File: config.mk
export PLATFORM = asap7
export DESIGN_NAME = psum_serializer_flat
export DESIGN_NICKNAME = d
export VERILOG_FILES = /design/src/rtl/psum_pkg.sv /design/src/rtl/psum_serializer_if.sv /design/src/rtl/psum_vec_fifo.sv /design/src/rtl/psum_serializer.sv /design/src/flat_wrapper.sv
export SDC_FILE = /design/constraint.sdc
export NUM_CORES = 1
export LEC_CHECK = 0
export BUFFER_PORTS_ARGS = -buffer_cell BUFx2_ASAP7_75t_R
export CAP_MARGIN = 20
export CORE_MARGIN = 2
export CORE_UTILIZATION = 61
export CORNER = WC
export DETAILED_ROUTE_END_ITERATION = 6
export PLACE_DENSITY = 0.83
export SLEW_MARGIN = 10
export SYNTH_ARGS = -nofsm -noshare
export SYNTH_HDL_FRONTEND = slang
export SYNTH_HIERARCHICAL = 1
export SYNTH_MINIMUM_KEEP_SIZE = 0
export SYNTH_SLANG_ARGS = --single-unit
File: constraint.sdc
# times in ps, capacitances in fF
create_clock -name clk -period 1280 [get_ports clk]
set_clock_uncertainty 20 [all_clocks]
set_input_delay 128 -clock clk [delete_from_list [all_inputs] [get_ports clk]]
set_output_delay 128 -clock clk [all_outputs]
set_load 0.5 [all_outputs]
File: src/rtl/psum_pkg.sv
// Shared constants, psum types and the absolute-value helper for the psum serializer.
package psum_pkg;

    localparam int unsigned COL     = 8;
    localparam int unsigned BW      = 4;
    localparam int unsigned BW_PSUM = 2 * BW + 3;
    localparam int unsigned DEPTH   = 4;
    localparam int unsigned COL_W   = $clog2(COL);
    localparam int unsigned ABS_W   = BW_PSUM + COL_W;
    localparam int unsigned PTR_W   = $clog2(DEPTH);
    localparam int unsigned CNT_W   = $clog2(DEPTH + 1);

    typedef logic signed [BW_PSUM-1:0] psum_t;

    // Column c occupies bits [BW_PSUM*(c+1)-1 : BW_PSUM*c].
    typedef psum_t [COL-1:0] psum_vec_t;

    // Unsigned magnitude; the most negative psum maps to 2^(BW_PSUM-1), which still fits.
    function automatic logic [BW_PSUM-1:0] abs_psum(input psum_t p);
        return p[BW_PSUM-1] ? BW_PSUM'(-p) : BW_PSUM'(p);
    endfunction

endpackage

File: src/rtl/psum_serializer_if.sv
// Capture-side vector handshake and drain-side column stream of the psum serializer.
interface psum_serializer_if
    import psum_pkg::*;
();
    psum_vec_t          psum_in;
    logic               psum_valid;
    logic               psum_ready;
    psum_t              ser_out;
    logic [COL_W-1:0]   ser_col;
    logic               ser_last;
    logic               ser_valid;
    logic               ser_ready;
    logic [ABS_W-1:0]   abs_sum;

    modport master (
        output psum_in, psum_valid, ser_ready,
        input  psum_ready, ser_out, ser_col, ser_last, ser_valid, abs_sum
    );

    modport slave (
        input  psum_in, psum_valid, ser_ready,
        output psum_ready, ser_out, ser_col, ser_last, ser_valid, abs_sum
    );
endinterface

File: src/rtl/psum_vec_fifo.sv
// Register FIFO of whole psum vectors; not_full is registered and derived only from the occupancy.
module psum_vec_fifo
    import psum_pkg::*;
(
    input  logic             clk,
    input  logic             rst_n,
    input  logic             push,
    input  logic             pop,
    input  psum_vec_t        push_data,
    output psum_vec_t        head,
    output logic [CNT_W-1:0] count,
    output logic             not_full
);

    psum_vec_t        mem [DEPTH];
    logic [PTR_W-1:0] wr_ptr_q, wr_ptr_n;
    logic [PTR_W-1:0] rd_ptr_q, rd_ptr_n;
    logic [CNT_W-1:0] count_q, count_n;
    logic             not_full_q, not_full_n;

    // Pointer and occupancy update; DEPTH is a power of two so pointers wrap naturally.
    always_comb begin
        wr_ptr_n = wr_ptr_q;
        rd_ptr_n = rd_ptr_q;
        count_n  = count_q;
        if (push) wr_ptr_n = wr_ptr_q + PTR_W'(1);
        if (pop)  rd_ptr_n = rd_ptr_q + PTR_W'(1);
        unique case ({push, pop})
            2'b10:   count_n = count_q + CNT_W'(1);
            2'b01:   count_n = count_q - CNT_W'(1);
            default: count_n = count_q;
        endcase
        not_full_n = (count_n != CNT_W'(DEPTH));
    end

    always_ff @(posedge clk) begin
        if (!rst_n) begin
            wr_ptr_q   <= '0;
            rd_ptr_q   <= '0;
            count_q    <= '0;
            not_full_q <= 1'b0;
        end else begin
            wr_ptr_q   <= wr_ptr_n;
            rd_ptr_q   <= rd_ptr_n;
            count_q    <= count_n;
            not_full_q <= not_full_n;
        end
    end

    always_ff @(posedge clk) begin
        if (rst_n && push) mem[wr_ptr_q] <= push_data;
    end

    assign head     = mem[rd_ptr_q];
    assign count    = count_q;
    assign not_full = not_full_q;

endmodule

File: src/rtl/psum_serializer.sv
// Buffers psum vectors and drains them one column per beat, accumulating the vector's sum of |psum|.
module psum_serializer
    import psum_pkg::*;
(
    input  logic               clk,
    input  logic               reset,
    psum_serializer_if.slave   bus
);

    psum_vec_t        head;
    logic [CNT_W-1:0] count;
    logic             not_full;
    logic             push, pop, beat, at_last, valid;
    psum_t            cur;
    logic [ABS_W-1:0] cur_abs;
    logic [COL_W-1:0] col_idx_q, col_idx_n;
    logic [ABS_W-1:0] acc_q, acc_n;

    psum_vec_fifo u_fifo (
        .clk       (clk),
        .rst_n     (reset),
        .push      (push),
        .pop       (pop),
        .push_data (bus.psum_in),
        .head      (head),
        .count     (count),
        .not_full  (not_full)
    );

    assign push    = bus.psum_valid & not_full;
    assign valid   = (count != '0);
    assign cur     = head[col_idx_q];
    assign cur_abs = ABS_W'(abs_psum(cur));
    assign at_last = (col_idx_q == COL_W'(COL - 1));
    assign beat    = valid & bus.ser_ready;

    // Column walk: the last beat of a vector pops it and restarts the accumulation.
    always_comb begin
        col_idx_n = col_idx_q;
        acc_n     = acc_q;
        pop       = 1'b0;
        if (beat) begin
            if (at_last) begin
                col_idx_n = '0;
                acc_n     = '0;
                pop       = 1'b1;
            end else begin
                col_idx_n = col_idx_q + COL_W'(1);
                acc_n     = acc_q + cur_abs;
            end
        end
    end

    always_ff @(posedge clk) begin
        if (!reset) begin
            col_idx_q <= '0;
            acc_q     <= '0;
        end else begin
            col_idx_q <= col_idx_n;
            acc_q     <= acc_n;
        end
    end

    assign bus.psum_ready = not_full;
    assign bus.ser_valid  = valid;
    assign bus.ser_out    = cur;
    assign bus.ser_col    = col_idx_q;
    assign bus.ser_last   = at_last;
    assign bus.abs_sum    = (valid && at_last) ? (acc_q + cur_abs) : '0;

endmodule
File: src/flat_wrapper.sv
// flat-port wrapper written by rule: the top's interface ports become plain ports
module psum_serializer_flat import psum_pkg::*;
  (clk, reset, bus_psum_in, bus_psum_valid, bus_ser_ready, bus_psum_ready, bus_ser_out, bus_ser_col, bus_ser_last, bus_ser_valid, bus_abs_sum);
  psum_serializer_if bus_i ();
  input  logic clk;
  input  logic reset;
  input wire logic [$bits(bus_i.psum_in)-1:0] bus_psum_in;
  input wire logic [$bits(bus_i.psum_valid)-1:0] bus_psum_valid;
  input wire logic [$bits(bus_i.ser_ready)-1:0] bus_ser_ready;
  output wire logic [$bits(bus_i.psum_ready)-1:0] bus_psum_ready;
  output wire logic [$bits(bus_i.ser_out)-1:0] bus_ser_out;
  output wire logic [$bits(bus_i.ser_col)-1:0] bus_ser_col;
  output wire logic [$bits(bus_i.ser_last)-1:0] bus_ser_last;
  output wire logic [$bits(bus_i.ser_valid)-1:0] bus_ser_valid;
  output wire logic [$bits(bus_i.abs_sum)-1:0] bus_abs_sum;
  assign bus_i.psum_in = bus_psum_in;
  assign bus_i.psum_valid = bus_psum_valid;
  assign bus_i.ser_ready = bus_ser_ready;
  assign bus_psum_ready = bus_i.psum_ready;
  assign bus_ser_out = bus_i.ser_out;
  assign bus_ser_col = bus_i.ser_col;
  assign bus_ser_last = bus_i.ser_last;
  assign bus_ser_valid = bus_i.ser_valid;
  assign bus_abs_sum = bus_i.abs_sum;
  psum_serializer u_core (.clk(clk), .reset(reset), .bus(bus_i));
endmodule
# Word-level counts from Yosys, hierarchy flattened
# Memories as Yosys holds them, arrays and structs flattened. A register that Yosys moved wholly into a read port is not among the register bits.
# Cells that the tools add are included.
dict set report totals {
  reg_bits 25
  latchBits 0
  ram_bits 352
  mem_bits_ro 0
  input_bits 92
  output_inout_bits 31
  elab_cells 37
  memories 1
}
# name depth width rd rd_clocked_by_memory_dff write_ports line_no
set mem_list {}
lappend mem_list {u_core.u_fifo.mem 4 88 1 1 1 psum_vec_fifo.sv:15} ;# psum_vec_t mem [DEPTH];
dict set report classes {
  n_addsub 7
  n_mul 0
  div 0
  magnitude_cmp 1
  eq_ne 4
  shift 0
  n_mux 13
  n_bitwise 2
  reduce_logical 3
}
# op count
set ops {}
lappend ops {{$bmux 11 s3} 1}
lappend ops {{$mux 14} 2}
lappend ops {{$mux 11} 2}
lappend ops {{$add 14x11->14} 1}
lappend ops {{$neg 11->11} 1}
lappend ops {{$add 3x1->3 const B} 2}
lappend ops {{$pmux 3 s2} 1}
lappend ops {{$add 2x1->2 const B} 2}
lappend ops {{$lt 3x4->1 const B} 1}
lappend ops {{$mux 1} 4}
lappend ops {{$mux 2} 2}
lappend ops {{$eq 3x3->1 const B} 1}
lappend ops {{$mux 3} 1}
lappend ops {{$ne 3x3->1 const B} 1}
lappend ops {{$reduce_bool 3->1} 1}
lappend ops {{$sub 3x1->3 const B} 1}
lappend ops {{$and 1x1->1} 2}
lappend ops {{$eq 2x1->1 const B} 1}
lappend ops {{$eq 2x2->1 const B} 1}
lappend ops {{$logic_and 1x1->1} 2}

# Depth between registers and ports, before layout
# Gate-level depths: netlist of run 1.
dict set report logic_depth {
  depth_word 6
  mapped_depth 25
  depth_no_buf 20
}

# Hierarchy
# Netlist of run 1, hierarchy kept.
# module instances cells_each area_per_inst_um2 seq_area_each_um2
set modules_own_cells {}
lappend modules_own_cells {psum_vec_fifo 1 1864 236.560 105.559}
lappend modules_own_cells {psum_serializer 1 416 43.667 4.957}

# Worst setup path before layout of run 1
# No wires, ideal clock.
dict set report synth_timing {
  path_type {flip-flop to output port}
  start {register with a tool-made name}
  end {output bus_abs_sum[13]}
  t_arrival_ps 1031.5
  required_time_ps 1132.0
  path_slack_ps 100.5
  stages_incl_launch_ff 25
  path_buffers 4
  cell_sequence {DFFHQNx1 > BUFx3 > BUFx4f > BUFx3 > NAND2x1 > OA211x2 > AO21x1 > NAND2x1 > OA211x2 > OR3x1 > AND2x2 > BUFx3 > AO21x1 > XOR2x2 > FAx1 > INVx1 > FAx1 > INVx1 > MAJx2 > AO222x2 > OA211x2 > OA31x2 > OR2x2 > NAND2x1 > AND3x1}
}
# item line_no
set synth_lines {}
lappend synth_lines {{to (decl)} flat_wrapper.sv:15} ;# output wire logic [$bits(bus_i.abs_sum)-1:0] bus_abs_sum;

==> metrics.txt, run 1 <==
Layout area overhead=4.92%; Slew headroom=0.0910; CTS clk-pin slew, worst paths=~28 ps; status=finished with violations; Iteration-0 DRC Markers=540; crit-path max cell delay=132 ps; critical path, cell by cell=BUFx6f > BUFx16f > NAND2x2 > OA211x2 > AO21x1 > NAND2x1 > OA211x2 > OR3x1 > AND2x2 > AO21x1 > XOR2x2 > FAx1 > INVx1 > BUFx3 > AO21x1 > OA211x2 > OAI22x1 > AO31x2 > OA22x2 > AND5x2 > NOR3x1 > XNOR2x1 > AND2x2 > BUFx3; Req. time, crit path=1132 ps; Slew Viols, Final=0; first-pass GRT wire length=between 8 and 9 mm; GR Util All Layers=0.101; filler cell count=2245; unrepaired setup endpoints after global routing=yes; DRC Markers=0; # diodes=0; cell taking the most area after synthesis=DFFHQNx1; CTS Buf Count=22; worst hold margin=about 11 ps; post-synthesis sequential area ratio=0.394; # rows=78; M2 WL=~2.2 mm; TritonCTS clock tree=done; hold endpoint=u_core/u_fifo/mem[0][69]; wire length on M3=2.58 mm; Yosys top cell area share=0.394; vias in the first global route=17000; Reg2Reg Depth=24; clock latency at the later pin of the worst-skew pair=about 130 ps; Synthesized Nets=2374; WHS Path Cells=2; Tightest Hold Check Type=input pin to register; warnings from Yosys=34; critical path launch point type=register; max-cap violations=0; min cycle time layout=~1300 ps; Hold-fix buffers, CTS=0; GP Congestion=just under 0.6; Die Wd=around 25 µm; Yosys reg bits=379; CTS sink count=between 300 and 400; largest net degree at the start of global routing=around 90; Tcrit/Tclk final=1.03; DRT Wirelength=5.61 mm; placed cell area=roughly 280 µm²; DR pass1 iterations=4; I/O Buffers=between 100 and 150; WL M4=590 µm; Placeable Area=~450 µm²; starting density of the core=0.624; WP data arrival=1167 ps; Max rail drop VDD=between 2000 and 2500 µV; critical setup path kind=register to output pin; design area=294 µm²; Slew @ Worst Pin=between 200 and 300 ps; r2r endpoint=u_core/acc_q[9]; Cell Area, Synth=between 200 and 300 µm²; Synth cell types=41; hold_sp=bus_psum_in[69]; total power divided by cell area=3010 nW/µm²; crit path max fanout=6; asr flop ratio synth=0; final worst slack=-35.3 ps; gate count after technology mapping=between 2000 and 2500; layout cell share with drive strength beyond 1=0.204; endpoints failing hold=0; failing checks=negative setup slack; GRT overflow=0; CTS H-Tree Depth=1; NumNets Final=approximately 2400; # setup viols final=6; syn avg cell area=0.123 µm²; fin cells=2513; Longest Clk Path Bufs=3; vias=18900; I/O pins=~120; static leakage=between 3 and 4 µW; Design Power=885 µW; crit-path leading delay family=compound AO/OA/AOI/OAI gates; Worst Setup End Kind=output pin; r2r setup slk=roughly 160 ps; DP Worst Slack=approximately 48 ps; max frequency=roughly 760 MHz; DRT antenna net count=0; Top FF cell, synth=DFFHQNx1; full die area=between 600 and 700 µm²; Root Driver=BUFx8; synth top area cells=DFFHQNx1 39%, AO21x1 17%, NOR2x1 14%, OA211x2 5.5%, NAND2x1 4.7%; die height=between 20 and 30 µm; Slowest-stage cell, CP=DFFHQNx3; Buf+Inv Stages, Crit Path=5; HPWL Detailed=3.75 mm; Placed Cells=roughly 2400; routed wire length per instance=2.23 µm; vias per inst=roughly 7.5
==> state kept, by name, summed over array words and instances, names as in the netlist, named ones only <==
signal                  count
u_core/u_fifo/not_full      1
u_core/u_fifo/mem         352
u_core/bus.ser_col          3
u_core/u_fifo/rd_ptr_q      2
u_core/acc_q               14
u_core/u_fifo/count         3
u_core/u_fifo/wr_ptr_q      2
==> stage by stage <==
stage | setup TNS [ps] | utilization
after floorplan | 0 | -
after global placement | 0 | 0.620
after detailed placement | 0 | 0.620
after CTS | -123 | 0.653
after global routing | -337 | 0.655
final | -171 | 0.655
==> cells in the mapped netlist (all sizes together) (4+ instances only) <==
master and n:
BUF 165, NAND2 149, OR2 10, OA211 131
AND3 23, OA21 14, OAI21 10, NOR3 12
AO21 547, AND2 32, AND4 10, INV 252
XOR2 6, OR3 26, NOR2 448, OAI22 4
AO32 4, XNOR2 21, DFFHQN 379, OR4 7
AO22 7
==> repair_timing <==
action / in CTS / in global routing
gates resized for setup: 38 / 13
endpoints found under the setup margin: 7 / 8
pin swaps: 26 / 12
setup buffers: 29 / 6
gates cloned: 7 / 0
==> routing by layer <==
metal / vias up / GRT usage / share of wire
M1: 7563 / - / -
M2: 10100 / 0.248 / 0.40
M3: 1179 / 0.195 / 0.46
M4: 138 / 0.0230 / 0.11
M5: 0 / 0.0248 / 0.037
M6: 0 / 0 / 0
M7: - / 0 / 0
==> kinds of logic after synthesis <==
kind of cell,after synthesis,share of synthesized area
fa+ha+maj,5,0.00286
compound gates,730,0.250
flops,379,0.394
simple gates,722,0.230
xor+xnor,27,0.0156
buf+inv,417,0.107
==> placed cells by master, fill, tap and decap left out, drive strengths merged <==
cell | synthesis | routed
AND2 | 32 | 32
AND3 | 23 | 23
AND4 | 10 | 10
AND5 | 3 | 3
AO21 | 547 | 547
AO211 | 1 | 1
AO22 | 7 | 7
AO221 | 2 | 2
AO222 | 1 | 1
AO31 | 2 | 2
AO32 | 4 | 4
AOI21 | 2 | 2
BUF | 165 | 237
CKINVDC | 0 | 1
DFFHQN | 379 | 379
FA | 2 | 2
INV | 252 | 256
MAJ | 3 | 3
NAND2 | 149 | 149
NOR2 | 448 | 448
NOR3 | 12 | 12
OA21 | 14 | 14
OA211 | 131 | 131
OA22 | 1 | 1
OA31 | 3 | 3
OA33 | 1 | 1
OAI21 | 10 | 10
OAI22 | 4 | 4
OR2 | 10 | 10
OR3 | 26 | 26
OR4 | 7 | 7
OR5 | 2 | 2
XNOR2 | 21 | 21
XOR2 | 6 | 6
==> layout make-up <==
class | instances | area [µm²] | area share
clock inverter | 5 | 0.671 | 0.00228
timing repair buffer | 202 | 17.7 | 0.0603
multi-input combinational | 1484 | 140 | 0.476
inverter | 252 | 11.1 | 0.0379
sequential | 379 | 111 | 0.376
tap | 156 | 4.55 | 0.0155
clock buffer | 35 | 9.20 | 0.0313
==> how the worst max path moves through the flow <==
stage	start	end	slack (ps)	cells past startpoint
after floorplan	register	bus_abs_sum[13]	100	24
after global placement	register	bus_abs_sum[13]	54	21
after detailed placement	register	bus_abs_sum[13]	48	21
after CTS	register	bus_abs_sum[13]	-26	19
after global routing	register	bus_abs_sum[10]	-60	24
final	register	bus_abs_sum[10]	-35	24
==> where the power goes <==
part           switching [µW]  internal [µW]  leakage, µW
sequential               47.1            378         1.20
clock                    95.8            119        0.204
combinational             102            138         2.22
total                     245            636         3.63
Note: power is estimated with default switching activity, not from simulation.
==> run 2, diff against run 1 <==
ABC_AREA = 1   (was default)
CORE_UTILIZATION = 62   (was 61)
PLACE_DENSITY = 0.84   (was 0.83)
==> run 2 against run 1 <==
  * The flow now finishes without violations
  * Die area hardly changed
  * Setup slack gained 72 ps
  * Power rose by 15%
  * Clock power is 2% higher
  * Global-route usage increased by 0.25 points
  * Largest power group unchanged
  * Sequential share of layout area rose by 0.070 points
  * Hold slack gained 2.1 ps
  * Final cell count fell by 3.0%
  * Largest cell class unchanged
==> metrics.txt, run 2 <==
status=finished, final reports clean; CTS sink count=around 380; count leader, synth=AO21x1; Top FF cell, synth=DFFHQNx1; Reg2Reg Depth=22; Iteration-0 DRC Markers=approximately 500; critical path launch point type=register; Tcrit/Tclk final=0.971; DR pass1 iterations=4; clock latency at the later pin of the worst-skew pair=between 100 and 150 ps; Die Wd=between 20 and 30 µm; Yosys reg bits=379; Yosys top cell area share=0.388; largest register by flop count=u_core/u_fifo/mem; HPWL Detailed=between 3 and 4 mm; full die area=~650 µm²; I/O Buffers=~120; layout cell share with drive strength beyond 1=0.167; warnings from Yosys=34; TritonCTS clock tree=done; cell taking the most area after synthesis=DFFHQNx1; Slew Viols, Final=0; Slew headroom=0.125; syn avg cell area=0.127 µm²; GRT overflow=0; asr flop ratio synth=0; # diodes=0; critical path, cell by cell=BUFx12f > AO21x1 > AO21x1 > NAND2x1 > NAND2x1 > AOI21x1 > OAI21x1 > NAND2x2 > NAND2x1 > XOR2x2 > FAx1 > INVx1 > FAx1 > INVx1 > NOR3x1 > AOI21x1 > NOR2x1 > OAI21x1 > OAI21x1 > INVx1 > AND3x2 > BUFx2; commonest non-fill, non-tap cells in the layout=638 x AO21x1, 375 x DFFHQNx1, 359 x NOR2x1, 249 x NAND2x1, 145 x BUFx2; crit path max fanout=72; gate count after technology mapping=roughly 2200; total power divided by cell area=about 3500 nW/µm²; Tightest Hold Check Type=input pin to register; endpoints failing hold=0; GP Congestion=about 0.57; filler cell count=about 2300; CTS Buf Count=22; vias=18800; Slew @ Worst Pin=around 280 ps; post-synthesis sequential area ratio=0.388; WHS Path Cells=2; min cycle time layout=about 1200 ps; Synth cell types=34; most common cell after layout, fill and taps aside=AO21x1; crit-path max cell delay=roughly 140 ps; first-pass GRT wire length=about 9.0 mm; WP data arrival=approximately 1100 ps; Max rail drop VDD=2120 µV; DRT antenna net count=0; Placeable Area=~450 µm²; DRT Wirelength=between 5 and 6 mm; Longest Clk Path Bufs=3; Hold-fix buffers, CTS=0; design area=approximately 290 µm²; vias per inst=7.73; die height=25.4 µm; Design Power=about 1000 µW; DRC Markers=0; Worst Setup End Kind=output pin; static leakage=~3.5 µW; M2 WL=between 2 and 2.5 mm; Layout area overhead=3.12%; starting density of the core=0.634; synth top area cells=DFFHQNx1 39%, AO21x1 20%, NOR2x1 11%, NAND2x1 7.7%, OA21x2 3.9%; top flop regs=u_core/u_fifo/mem: 352 flops, u_core/acc_q: 14 flops; CTS H-Tree Depth=1; number of flip-flops in the largest register=~350; # setup viols final=0; Synthesized Nets=approximately 2300; Root Driver=BUFx8; CTS clk-pin slew, worst paths=around 25 ps; Slowest-stage cell, CP=DFFHQNx3; critical setup path kind=register to output pin; # rows=roughly 80; WL M4=approximately 620 µm; Req. time, crit path=1132 ps; NumNets Final=~2400; placed cell area=between 200 and 300 µm²; most frequent cells after synthesis=638 x AO21x1, 379 x DFFHQNx1, 359 x NOR2x1; wire length on M3=roughly 2.7 mm; Cell Area, Synth=approximately 280 µm²; routed wire length per instance=~2.3 µm; max frequency=between 800 and 900 MHz; I/O pins=between 100 and 150; max-cap violations=0; vias in the first global route=17400; GR Util All Layers=0.103; largest net degree at the start of global routing=slightly below 100
[run 2: cell count changes after synthesis, sizes merged, moves of 10 or more]
cell	delta
AOI21	+63
OA211	-130
NOR2	-87
OAI21	+78
AO21	+91
INV	-168
XNOR2	-18
AND4	-10
OR3	-17
OA21	+95
NAND2	+115
[run 2: repair_timing]
item / 4_1_cts / 5_1_grt
setup buffers: 4 / 9
resized for setup: 5 / 5
pin swaps: 1 / 4
gates cloned: 0 / 0
endpoints found under the setup margin: 7 / 4
[run 2: through the flow]
step / hold slack (ps) / worst slack [ps] / std cells / utilization / setup TNS [ps]
after floorplan: 74.7 / 257 / 2245 / - / 0
after global placement: 76.8 / 128 / 2382 / 0.627 / 0
after detailed placement: 76.6 / 110 / 2382 / 0.627 / 0
after CTS: 8.75 / 24.6 / 2426 / 0.650 / 0
after global routing: 6.00 / -5.99 / 2437 / 0.653 / -11.5
final: 13.2 / 36.8 / 2437 / 0.653 / 0
[run 2: area by class of cell]
| cell class | instances | area [µm²] | share of cell area |
|---|---|---|---|
| clock inverters | 4 | 0.379 | 0.00129 |
| repair buffers | 165 | 13.6 | 0.0464 |
| flip-flops and latches | 379 | 111 | 0.377 |
| clock buffers | 36 | 9.49 | 0.0323 |
| well taps | 156 | 4.55 | 0.0155 |
| multi-input cells | 1613 | 151 | 0.514 |
| inverters | 84 | 3.97 | 0.0135 |
[run 2: critical path, delay by kind of cell, from the launching register on]
kind,cells,cell delay (ps)
DFF,1,143
and+or+nand+nor,7,209
adders and majority gates,2,73
xor gates and xnor gates,1,55
buffers and inverters,5,171
AOI/OAI and AO/OA,7,255
[run 2: routing by layer]
metal | vias to the layer above | GRT usage | part of all wire
M7 | - | 0 | 0
M6 | 0 | 0 | 0.0014
M5 | 4 | 0.0205 | 0.027
M4 | 106 | 0.0274 | 0.11
M3 | 1086 | 0.205 | 0.47
M2 | 10200 | 0.248 | 0.39
M1 | 7482 | - | -
[run 2: worst paths after layout]
kind                            slack, ps                     start                  endpoint
worst max register to register        288                  register          u_core/acc_q[13]
worst min register to register         77  u_core/u_fifo/mem[0][86]  u_core/u_fifo/mem[0][86]
worst min-delay path                   13            bus_psum_in[7]   u_core/u_fifo/mem[2][7]
worst max-delay path                   37                  register           bus_abs_sum[12]
[run 2: cells by family after synthesis]
family / after synthesis / synth area share
simple gates: 690 / 0.219
xor+xnor: 12 / 0.00692
compound gates: 908 / 0.302
buf+inv: 253 / 0.0816
flops: 379 / 0.388
fa+ha+maj: 3 / 0.00190
[run 2: power breakdown]
part	internal (µW)	switching, µW	leakage, µW
clock network	123	95.8	0.209
logic	169	146	2.04
registers	427	57.7	1.22
total	719	299	3.47
